## src/rtl/uart_prog_loader.sv

```systemverilog
// UART program loader: receives 8N1 bytes, stores opcodes,
// pads the rest of program memory with zeros after the terminator.
module uart_prog_loader #(
  parameter int         PROG_ADDR_WIDTH = 14,
  parameter int         PROG_LEN        = 16383,
  parameter int         CLKS_PER_BIT    = 104,
  parameter logic [7:0] TERM_BYTE       = 8'h21
) (
  input  logic                       clk,
  input  logic                       resetn,
  input  logic                       load_req,
  input  logic                       uart_rx,
  output logic                       prog_we,
  output logic [PROG_ADDR_WIDTH-1:0] prog_addr,
  output logic [7:0]                 prog_wr,
  output logic                       loaded,
  output logic                       loading,
  output logic                       overflow,
  output logic                       frame_err
);

  localparam int AW = PROG_ADDR_WIDTH;
  localparam int CW = $clog2(CLKS_PER_BIT + 1);
  localparam logic [CW-1:0] FULL = CW'(CLKS_PER_BIT - 1);
  localparam logic [CW-1:0] HALF = CW'(CLKS_PER_BIT / 2 - 1);
  localparam logic [AW:0]   LEN  = (AW + 1)'(PROG_LEN);

  typedef enum logic [2:0] {
    S_IDLE,
    S_RX_WAIT,
    S_RX_START,
    S_RX_DATA,
    S_RX_STOP,
    S_WRITE,
    S_PAD,
    S_DONE
  } state_e;

  state_e          state_q;
  logic            rx_meta_q;
  logic            rx_q;
  logic [CW-1:0]   cnt_q;
  logic [2:0]      bit_q;
  logic [7:0]      shift_q;
  logic [AW:0]     wptr_q;
  logic            we_q;
  logic [AW-1:0]   addr_q;
  logic [7:0]      wr_q;
  logic            loaded_q;
  logic            ovf_q;
  logic            ferr_q;

  function automatic logic is_op(input logic [7:0] b);
    logic r;
    r = 1'b0;
    case (b)
      8'h2B, 8'h2D, 8'h3C, 8'h3E,
      8'h2E, 8'h2C, 8'h5B, 8'h5D: r = 1'b1;
      default: r = 1'b0;
    endcase
    return r;
  endfunction

  always_ff @(posedge clk or negedge resetn) begin
    if (!resetn) begin
      state_q   <= S_IDLE;
      rx_meta_q <= 1'b1;
      rx_q      <= 1'b1;
      cnt_q     <= '0;
      bit_q     <= '0;
      shift_q   <= '0;
      wptr_q    <= '0;
      we_q      <= 1'b0;
      addr_q    <= '0;
      wr_q      <= '0;
      loaded_q  <= 1'b0;
      ovf_q     <= 1'b0;
      ferr_q    <= 1'b0;
    end else begin
      rx_meta_q <= uart_rx;
      rx_q      <= rx_meta_q;
      we_q      <= 1'b0;
      unique case (state_q)
        S_IDLE: begin
          if (load_req) begin
            loaded_q <= 1'b0;
            ovf_q    <= 1'b0;
            ferr_q   <= 1'b0;
            wptr_q   <= '0;
            state_q  <= S_RX_WAIT;
          end
        end
        S_RX_WAIT: begin
          if (!rx_q) begin
            cnt_q   <= '0;
            bit_q   <= '0;
            state_q <= S_RX_START;
          end
        end
        S_RX_START: begin
          if (cnt_q == HALF) begin
            cnt_q   <= '0;
            state_q <= rx_q ? S_RX_WAIT : S_RX_DATA;
          end else begin
            cnt_q <= cnt_q + 1'b1;
          end
        end
        S_RX_DATA: begin
          if (cnt_q == FULL) begin
            cnt_q   <= '0;
            shift_q <= {rx_q, shift_q[7:1]};
            bit_q   <= bit_q + 3'd1;
            if (bit_q == 3'd7) state_q <= S_RX_STOP;
          end else begin
            cnt_q <= cnt_q + 1'b1;
          end
        end
        S_RX_STOP: begin
          if (cnt_q == FULL) begin
            cnt_q <= '0;
            if (rx_q) begin
              state_q <= S_WRITE;
            end else begin
              ferr_q  <= 1'b1;
              state_q <= S_RX_WAIT;
            end
          end else begin
            cnt_q <= cnt_q + 1'b1;
          end
        end
        S_WRITE: begin
          state_q <= S_RX_WAIT;
          if (shift_q == TERM_BYTE) begin
            state_q <= S_PAD;
          end else if (is_op(shift_q)) begin
            if (wptr_q < LEN) begin
              we_q   <= 1'b1;
              addr_q <= wptr_q[AW-1:0];
              wr_q   <= shift_q;
              wptr_q <= wptr_q + 1'b1;
            end else begin
              ovf_q <= 1'b1;
            end
          end
        end
        S_PAD: begin
          if (wptr_q < LEN) begin
            we_q   <= 1'b1;
            addr_q <= wptr_q[AW-1:0];
            wr_q   <= 8'h00;
            wptr_q <= wptr_q + 1'b1;
          end else begin
            state_q <= S_DONE;
          end
        end
        S_DONE: begin
          loaded_q <= 1'b1;
          state_q  <= S_IDLE;
        end
        default: state_q <= S_IDLE;
      endcase
    end
  end

  assign prog_we   = we_q;
  assign prog_addr = addr_q;
  assign prog_wr   = wr_q;
  assign loaded    = loaded_q;
  assign loading   = (state_q != S_IDLE);
  assign overflow  = ovf_q;
  assign frame_err = ferr_q;

endmodule

```

## config.mk

```make
export PLATFORM = ihp-sg13g2
export DESIGN_NAME = uart_prog_loader
export DESIGN_NICKNAME = d
export VERILOG_FILES = /design/src/rtl/uart_prog_loader.sv
export SDC_FILE = /design/constraint.sdc
export NUM_CORES = 1
export LEC_CHECK = 0
export BUFFER_PORTS_ARGS = -buffer_cell sg13g2_buf_2
export CAP_MARGIN = 5
export CORE_UTILIZATION = 40
export CTS_CLUSTER_DIAMETER = 60
export DETAILED_ROUTE_END_ITERATION = 6
export GPL_ROUTABILITY_DRIVEN = 0
export PLACE_DENSITY = 0.69
export SLEW_MARGIN = 15
export SYNTH_ARGS = -nofsm -noshare
export SYNTH_HDL_FRONTEND = slang
export SYNTH_SLANG_ARGS = --single-unit
```

## constraint.sdc

```tcl
create_clock -name clk -period 1.6 [get_ports clk]
set_input_delay 0.24 -clock clk [delete_from_list [all_inputs] [get_ports clk]]
set_output_delay 0.24 -clock clk [all_outputs]
set_load 0.05 [all_outputs]
```

==> results of run 1 <==
-- final cells by class --
cell class	count	area (um2)	area share
Sequential cell	64	3140	0.473
Timing Repair Buffer	66	544	0.0821
Clock buffer	17	392	0.0591
Multi-Input combinational cell	215	2400	0.362
Inverter	29	158	0.0238
-- cell usage after synthesis, types with 4 or more instances --
| cell type | number |
|---|---|
| a21oi_1 | 9 |
| buf_1 | 4 |
| a221oi_1 | 7 |
| inv_1 | 29 |
| buf_8 | 5 |
| nor4_1 | 8 |
| nor3_1 | 9 |
| nand2b_1 | 8 |
| nand3_1 | 17 |
| and2_1 | 9 |
| and3_1 | 5 |
| xor2_1 | 4 |
| o21ai_1 | 23 |
| nand2_1 | 20 |
| dfrbpq_1 | 64 |
| a21o_1 | 5 |
| a22oi_1 | 7 |
| mux2_1 | 36 |
| or3_1 | 4 |
| nor2_1 | 24 |
| nand4_1 | 4 |
-- cell families after synthesis --
| logic type | Yosys count | share of synthesized area |
|---|---|---|
| simple gates | 121 | 0.189 |
| compound gates | 51 | 0.0904 |
| flops | 64 | 0.533 |
| buf+inv | 42 | 0.0589 |
| xor+xnor | 7 | 0.0173 |
| mux | 36 | 0.111 |
-- worst max-delay path: stages (launching register included) --
cell and delay, ps:
dfrbpq_1 210, buf_1 150, buf_1 130, nor2_1 90, buf_1 140, nand2_1 70, buf_2 140
-- how the worst min path moves through the flow --
stage                   startpoint                   to  slack [ps]  cells past startpoint
4_1_cts                    uart_rx  rx_meta_q$_DFF_PN1_           3                      2
3_3_place_gp   rx_meta_q$_DFF_PN1_       rx_q$_DFF_PN1_         190                      0
6_report                    resetn       rx_q$_DFF_PN1_         140                      1
2_1_floorplan  rx_meta_q$_DFF_PN1_       rx_q$_DFF_PN1_         180                      0
3_5_place_dp   rx_meta_q$_DFF_PN1_       rx_q$_DFF_PN1_         190                      0
5_1_grt                     resetn       rx_q$_DFF_PN1_         120                      1
-- flip-flops by register name, indices dropped and copies added, names as in the netlist --
signal and cells:
prog_we 1, wptr_q 15, shift_q 8, prog_wr 8, prog_addr 14, bit_q 3
rx_meta_q 1, cnt_q 7, overflow 1, state_q 3, loaded 1, frame_err 1
rx_q 1
-- repair_timing --
item / in CTS / in global routing
setup buffers: 0 / 0
hold buffers: 0 / 1
endpoints found under the hold margin: 0 / 1
endpoints found under the setup margin: 0 / 0
-- metrics by stage --
stage | instances | util | cell area [um2] | setup slack, ps
2_1_floorplan | 321 | - | 5880 | 346
3_3_place_gp | 373 | 0.439 | 6220 | 275
3_5_place_dp | 373 | 0.439 | 6220 | 192
4_1_cts | 390 | 0.466 | 6610 | 84.7
5_1_grt | 391 | 0.468 | 6630 | 1.26
6_report | 391 | 0.468 | 6630 | 86.3
-- where the power goes --
part           total [mW]  switching, mW  internal [mW]
sequential           2.74          0.160           2.58
combinational        1.26          0.815          0.442
clock                1.19          0.435          0.752
total                5.18           1.41           3.77
-- per-layer routing --
layer / vias to the layer above / routed length, um / GRT usage
Metal5: - / 0 / 0
Metal4: 0 / 182 / 0.000747
Metal3: 49 / 4670 / 0.0969
Metal2: 1153 / 4710 / 0.131
Metal1: 1324 / - / -
==> impl_metrics.tcl, run 1 <==
set metrics [dict create \
    status "finished with violations" \
    violations "max-fanout violations" \
    avgSynthCellArea_um2 18.3 \
    worst_pin_slew_ps 371 \
    area_growth_pct 12.7 \
    die-width_um 156 \
    reg2reg_setup_slack_ps 180 \
    timing.critical_path.from "state_q[1]$_DFFE_PN0P_" \
    cts-root-buf "buf_4" \
    cts-htree-levels 4 \
    critPathCaptureType "output port" \
    post-route-period-util 0.946 \
    clock-sinks 64 \
    wl_um 9560 \
    setup_viol 0 \
    taps 0 \
    cts_buffers 17 \
    tritoncts "built" \
    num_rows 31 \
    rr_worst_depth 6 \
    clk_latency_ps 330 \
    antenna_found_initial 0 \
    crit-reg2reg-capture "prog_addr[6]$_DFFE_PN0P_" \
    nNetsFinal 397 \
    setup_tns_ps 0 \
    track_usage 0.0562 \
    whs_ps 141 \
    synth_fp_nets 325 \
    finalPower_mw 5.18 \
    leakagePower_nw 506 \
    fin_skew_ps 4.58 \
    ir_drop_mv 9.11 \
    drt_iter0_markers 127 \
    grt_pass1_vias 2598 \
    yosysWarnings 1 \
    cts_buffer_depth 2 \
    fin_crit_ps 1510 \
    drive_above_1_share 0.125 \
    drc_errors 0 \
    synth_top_cell_by_area "dfrbpq_1" \
    cellPowerDensity_nw_per_um2 782 \
    drv_slew 0 \
    core_um2 14200 \
    io_buffer_count 30 \
    num_antenna_cells 0 \
    grt_max_degree 17 \
    crit_required_ps 1360 \
    grt_pass1_wl_um 15500 \
    initial_core_util 0.415 \
    drt-pass1-iter-count 4 \
    synthFlopType "dfrbpq_1" \
    final_common_cell "dfrbpq_1" \
    rsz0062_at_grt "false" \
    ant_nets 0 \
    critPathKind "register to output port" \
    n_fill_cell 831 \
    hp-class "input pin to asynchronous set/reset pin" \
    cts_resized 0 \
    worstPathMaxFanout 7 \
    floorplan.die_area_um2 24400 \
    num_io_pins 31 \
    clk_pin_slew_ps 30 \
    yosysSeqAreaShare 0.533 \
    syn_inst 321 \
    avgViaCountPerCell 6.46 \
    cap_violations 0 \
    critPathArrivalTime_ps 1270 \
    overflow 0 \
    maxSlewHeadroom 0.852 \
    synth-seq-cells 64 \
    vias 2526 \
    dp_hpwl_um 7200 \
    max_freq_mhz 661 \
    yosysUniqueCellTypes 30 \
    reg2reg_from "wptr_q[0]$_DFFE_PN0P_" \
    wl_per_cell_um 24.5 \
    netlist_area_um2 5880 \
    crit_path_end "loading" \
    ys_top_cells_by_area "dfrbpq_1 (53%), mux2_1 (11%), o21ai_1 (3.5%)" \
    yosysTopAreaCellShare 0.533 \
    die_y_um 156 \
    startpoint_type "register" \
    hold_viol_final 0 \
    drv_fanout 1 \
    layout_common_cells "dfrbpq_1 (64), mux2_1 (36), buf_1 (34)" \
]
Note: power is estimated with default switching activity, not from simulation.
==> run 2: changes to the inputs <==
- CORE_ASPECT_RATIO: unset -> 2
- RECOVER_POWER: unset -> 25
- clock period: 1.6 -> 1.7 ns (I/O delays scaled with it)
==> run 2 against run 1 <==
Against the previous run: sequential cell count unchanged; highest routed layer unchanged; critical path type is now register to register; core utilization up 2.3 points; via count down 1.0%; the run still ends with max-fanout violations unresolved.
==> impl_metrics.tcl, run 2 (same netlist as run 1, synthesis figures left out) <==
set metrics [dict create \
    hp-class "input pin to register" \
    dp_hpwl_um 7790 \
    cts_buffers 17 \
    pwr-share-comb 0.205 \
    clk_pin_slew_ps 30 \
    floorplan.die_area_um2 24900 \
    antenna_found_initial 0 \
    maxSlewHeadroom 0.861 \
    area_growth_pct 18.6 \
    tritoncts "built" \
    cts_resized 0 \
    crit_required_ps 1870 \
    wl_metal3_um 3600 \
    num_rows 44 \
    taps 0 \
    setup_tns_ps 0 \
    vias 2500 \
    wl_um 10000 \
    cts_buffer_depth 2 \
    num_io_pins 31 \
    overflow 0 \
    n_fill_cell 821 \
    max_freq_mhz 642 \
    wl_per_cell_um 25.8 \
    die-width_um 121 \
    switching_share 0.252 \
    intPower_mw 4.24 \
    drt_iter0_markers 173 \
    io_buffer_count 30 \
    ant_nets 0 \
    ir_drop_mv 8.52 \
    drive_above_1_share 0.131 \
    critPathKind "register to register" \
    setup_viol 0 \
    startpoint_type "register" \
    num_antenna_cells 0 \
    worst_pin_slew_ps 349 \
    drv_slew 0 \
    die_y_um 206 \
    cts-htree-levels 4 \
    seq_power_share 0.456 \
    worstPathMaxFanout 7 \
    drv_fanout 1 \
    post-route-period-util 0.916 \
    wl_metal4_um 287 \
    largest-register "wptr_q" \
    critPathArrivalTime_ps 1730 \
    grt_max_degree 17 \
    avgViaCountPerCell 6.41 \
    layout_common_cells "dfrbpq_1 (64), mux2_1 (36), buf_2 (33)" \
    p_clk_frac 0.339 \
    status "finished with violations" \
    grt_pass1_wl_um 16400 \
    switchingPower_mw 1.43 \
    nNetsFinal 396 \
    largest_reg_flops 15 \
    clock-sinks 64 \
    leakagePower_nw 495 \
    cap_violations 0 \
    grt_pass1_vias 2546 \
    core_um2 14200 \
    cellPowerDensity_nw_per_um2 814 \
    drc_errors 0 \
    track_usage 0.0603 \
    whs_ps 74.2 \
    final_common_cell "dfrbpq_1" \
    clk_latency_ps 290 \
    initial_core_util 0.414 \
    fin_crit_ps 1560 \
    metal2Wirelength_um 6160 \
    fin_skew_ps 8.73 \
    hold_viol_final 0 \
    rsz0062_at_grt "false" \
    ctsHoldBuffers 0 \
    drt-pass1-iter-count 4 \
    cts-root-buf "buf_8" \
    post-cts-setup-buffer-count 0 \
    critPathCaptureType "register" \
    violations "max-fanout violations" \
]
[run 2: cell type report]
type / count / area, um2 / share of cell area
Clock buffer: 17 / 749 / 0.107
Inverter: 29 / 158 / 0.0226
Multi-Input combinational cell: 215 / 2400 / 0.344
Sequential cell: 64 / 3140 / 0.450
Timing Repair Buffer: 65 / 532 / 0.0762
[run 2: power groups by stage]
stage	clock network [mW]	registers (mW)	logic [mW]
6_report	1.92	2.59	1.16
4_1_cts	1.95	2.59	1.17
2_1_floorplan	0	2.76	0.706
3_3_place_gp	0	2.60	1.14
5_1_grt	2.01	2.62	1.28
3_5_place_dp	0	2.61	1.17
[run 2: critical path, cell delays in order (launching register included)]
cell and delay, ps:
dfrbpq_1 220, and3_1 190, nand4_1 270, o21ai_1 250, buf_2 170, buf_1 140, nor4_1 70, mux2_1 140
[run 2: metal layers]
| layer | vias up | global-route usage | part of all wire |
|---|---|---|---|
| Metal1 | 1325 | - | - |
| Metal2 | 1127 | 0.172 | 0.61 |
| Metal3 | 48 | 0.0767 | 0.36 |
| Metal4 | 0 | 0.00221 | 0.029 |
| Metal5 | - | 0 | 0 |
[run 2: worst paths after layout]
path	to	start	slack (ps)	cells after the start
min in group asynchronous	prog_wr[6]$_DFFE_PN0P_	resetn	170	1
max in group asynchronous	prog_addr[4]$_DFFE_PN0P_	resetn	980	3
max	wptr_q[2]$_DFFE_PN0P_	wptr_q[4]$_DFFE_PN0P_	140	7
min reg2reg	rx_q$_DFF_PN1_	rx_meta_q$_DFF_PN1_	190	0
max reg2reg	wptr_q[2]$_DFFE_PN0P_	wptr_q[4]$_DFFE_PN0P_	140	7
min	rx_meta_q$_DFF_PN1_	uart_rx	70	2
[run 2: through the flow]
stage / setup slack (ps) / std cells / power (mW) / area (um2) / util
2_1_floorplan: 446 / 321 / 3.46 / 5880 / -
4_1_cts: 166 / 390 / 5.71 / 6980 / 0.491
5_1_grt: 2.20 / 390 / 5.92 / 6970 / 0.491
3_3_place_gp: 217 / 373 / 3.75 / 6230 / 0.438
3_5_place_dp: 175 / 373 / 3.78 / 6230 / 0.438
6_report: 143 / 390 / 5.68 / 6970 / 0.491
==> run 3: changes to the inputs <==
- ABC_AREA: unset -> 1
==> run 3 against run 2 <==
Against the previous run: the flow still finishes with violations (max-fanout violations); largest cell class unchanged; critical endpoint is now prog_addr[2]$_DFFE_PN0P_; cell area up 2.1%; global-route usage fell by 0.13 points; via count is 10% higher; setup slack got worse by 120 ps; largest power group unchanged; highest routed layer unchanged; final cell count increased by 19%; clock power barely moved; sequential cell count did not move; routed wire length increased by 2.2%.
==> impl_metrics.tcl, run 3 <==
set metrics [dict create \
    clk_pin_slew_ps 30 \
    rr_worst_depth 13 \
    post-route-period-util 0.987 \
    dp_cells 436 \
    final_common_cell "nand2_1" \
    drc_errors 0 \
    stdcell_area_um2 7120 \
    cellPowerDensity_nw_per_um2 710 \
    final_core_util 0.509 \
    worst_pin_slew_ps 317 \
    violations "max-fanout violations" \
    pre_cts_ws_ps -77.8 \
    die-width_um 120 \
    crit-reg2reg-capture "prog_addr[2]$_DFFE_PN0P_" \
    drt-pass1-iter-count 4 \
    hp-class "input pin to register" \
    num_antenna_cells 0 \
    tritoncts "built" \
    reg2reg_setup_slack_ps 20 \
    drive_above_1_share 0.178 \
    status "finished with violations" \
    post_dp_cell_area_um2 6140 \
    synth_top_cell_by_area "dfrbpq_1" \
    ant_nets 0 \
    setup_viol 0 \
    wl_um 10300 \
    vias 2749 \
    antenna_found_initial 0 \
    drt_iter0_markers 138 \
    syn_inst 379 \
    yosysUniqueCellTypes 22 \
    yosysTopAreaCellShare 0.548 \
    ir_drop_mv 6.54 \
    wl_metal3_um 3480 \
    grt_max_degree 17 \
    dr.max_layer_used "Metal4" \
    avgViaCountPerCell 5.90 \
    nNetsFinal 472 \
    netlist_area_um2 5720 \
    synth.top_cells.by_count "nand2_1 (75), dfrbpq_1 (64), inv_1 (55)" \
    ys_top_cells_by_area "dfrbpq_1 (55%), nand2_1 (9.5%), inv_1 (5.2%)" \
    crit_required_ps 1860 \
    track_usage 0.0590 \
    avgSynthCellArea_um2 15.1 \
    yosysWarnings 1 \
    grt_pass1_wl_um 15700 \
    critPathCaptureType "register" \
    io_buffer_count 30 \
    grt_pass1_vias 2523 \
    yosysSeqAreaShare 0.548 \
    metal2Wirelength_um 6330 \
    critPathArrivalTime_ps 1840 \
    clock-sinks 64 \
    maxSlewHeadroom 0.874 \
    layout_common_cells "nand2_1 (70), dfrbpq_1 (61), inv_1 (54)" \
    worst_slack_ps 21.8 \
    num_io_pins 31 \
    critPathKind "register to register" \
    reg2reg_from "wptr_q[1]$_DFFE_PN0P_" \
    cap_violations 0 \
    drv_slew 0 \
    timing.critical_path.from "wptr_q[1]$_DFFE_PN0P_" \
    die_y_um 204 \
    cts_buffer_depth 2 \
    cts_buffers 17 \
    hold_viol_final 0 \
    max_freq_mhz 596 \
    hp-start "uart_rx" \
    synth_most_common_cell "nand2_1" \
    ctsHoldBuffers 0 \
    initial_core_util 0.410 \
    crit_path_end "prog_addr[2]$_DFFE_PN0P_" \
    rsz0062_at_grt "true" \
    wl_metal4_um 463 \
    area_growth_pct 24.3 \
    clk_latency_ps 290 \
    fin_cells 466 \
    drv_fanout 1 \
    worstPathMaxFanout 8 \
    wl_per_cell_um 22.0 \
    floorplan.die_area_um2 24400 \
    taps 0 \
    largest-register "wptr_q" \
    dp_hpwl_um 7680 \
    overflow 0 \
    synthFlopType "dfrbpq_1" \
    n_fill_cell 802 \
    leakagePower_nw 471 \
    startpoint_type "register" \
    cts-root-buf "buf_8" \
    core_um2 14000 \
    largest_reg_flops 15 \
    finalPower_mw 5.06 \
    fin_crit_ps 1680 \
    synth_fp_nets 383 \
    fin_skew_ps 4.91 \
    cts-htree-levels 4 \
    synth-seq-cells 64 \
    num_rows 44 \
]
## run 3: cell types whose count changed after synthesis, moves of 8 or more
cell,change
nand3_1,+8
nand2_2,+11
nor2_1,+15
mux2_1,-36
inv_1,+26
o21ai_1,+10
nand2_1,+55
nor3_1,+14
## run 3: power by group
group / internal, mW / total (mW) / switching (mW)
Combinational: 0.320 / 0.860 / 0.539
Sequential: 2.22 / 2.28 / 0.0626
Clock: 1.40 / 1.91 / 0.510
## run 3: worst min-delay path by stage
stage / depth (start not counted) / slack, ps / to
floorplan: 0 / 180 / rx_q$_DFF_PN1_
global placement: 0 / 180 / rx_q$_DFF_PN1_
detailed placement: 0 / 180 / rx_q$_DFF_PN1_
CTS: 2 / 50 / rx_meta_q$_DFF_PN1_
global route: 2 / 60 / rx_meta_q$_DFF_PN1_
finish: 2 / 70 / rx_meta_q$_DFF_PN1_
## run 3: timing repair
action,4_1_cts,5_1_grt
setup endpoints to repair,8,30
gates resized for setup,2,24
setup buffers,1,12
pin swaps,1,10
## run 3: layout make-up
cell class                 instances  area [um2]  area share
sequential                        64        3140       0.441
timing repair buffer              81         786       0.110
multi-input combinational        249        2140       0.301
clock buffer                      17         749       0.105
inverter                          55         301      0.0423
## run 3: cell families after synthesis
group	Yosys count	share of synthesized area
xor+xnor	1	0.00254
simple gates	195	0.283
compound gates	53	0.0856
buf+inv	66	0.0815
flops	64	0.548
## run 3: metal layers
layer   up-vias  GRT usage
Metal1     1451          -
Metal4        0    0.00454
Metal5        -          0
Metal3       85     0.0729
Metal2     1213      0.170
## run 3: critical path: stages (launching register included)
cell      delay (ps)
dfrbpq_2         200
nand2_2           70
nor3_2           120
nand3_1          130
nor3_2           140
nand3_1          120
nor3_2           120
nand3_1          100
nand3_1          110
buf_4            140
buf_8             80
buf_16            70
buf_1             70
o21ai_1           80
## run 3: through the flow
step	hold slack (ps)	setup TNS, ps
floorplan	184	0
global placement	185	0
detailed placement	184	-404
CTS	48.3	0
global route	55.2	-1000
finish	71.4	0
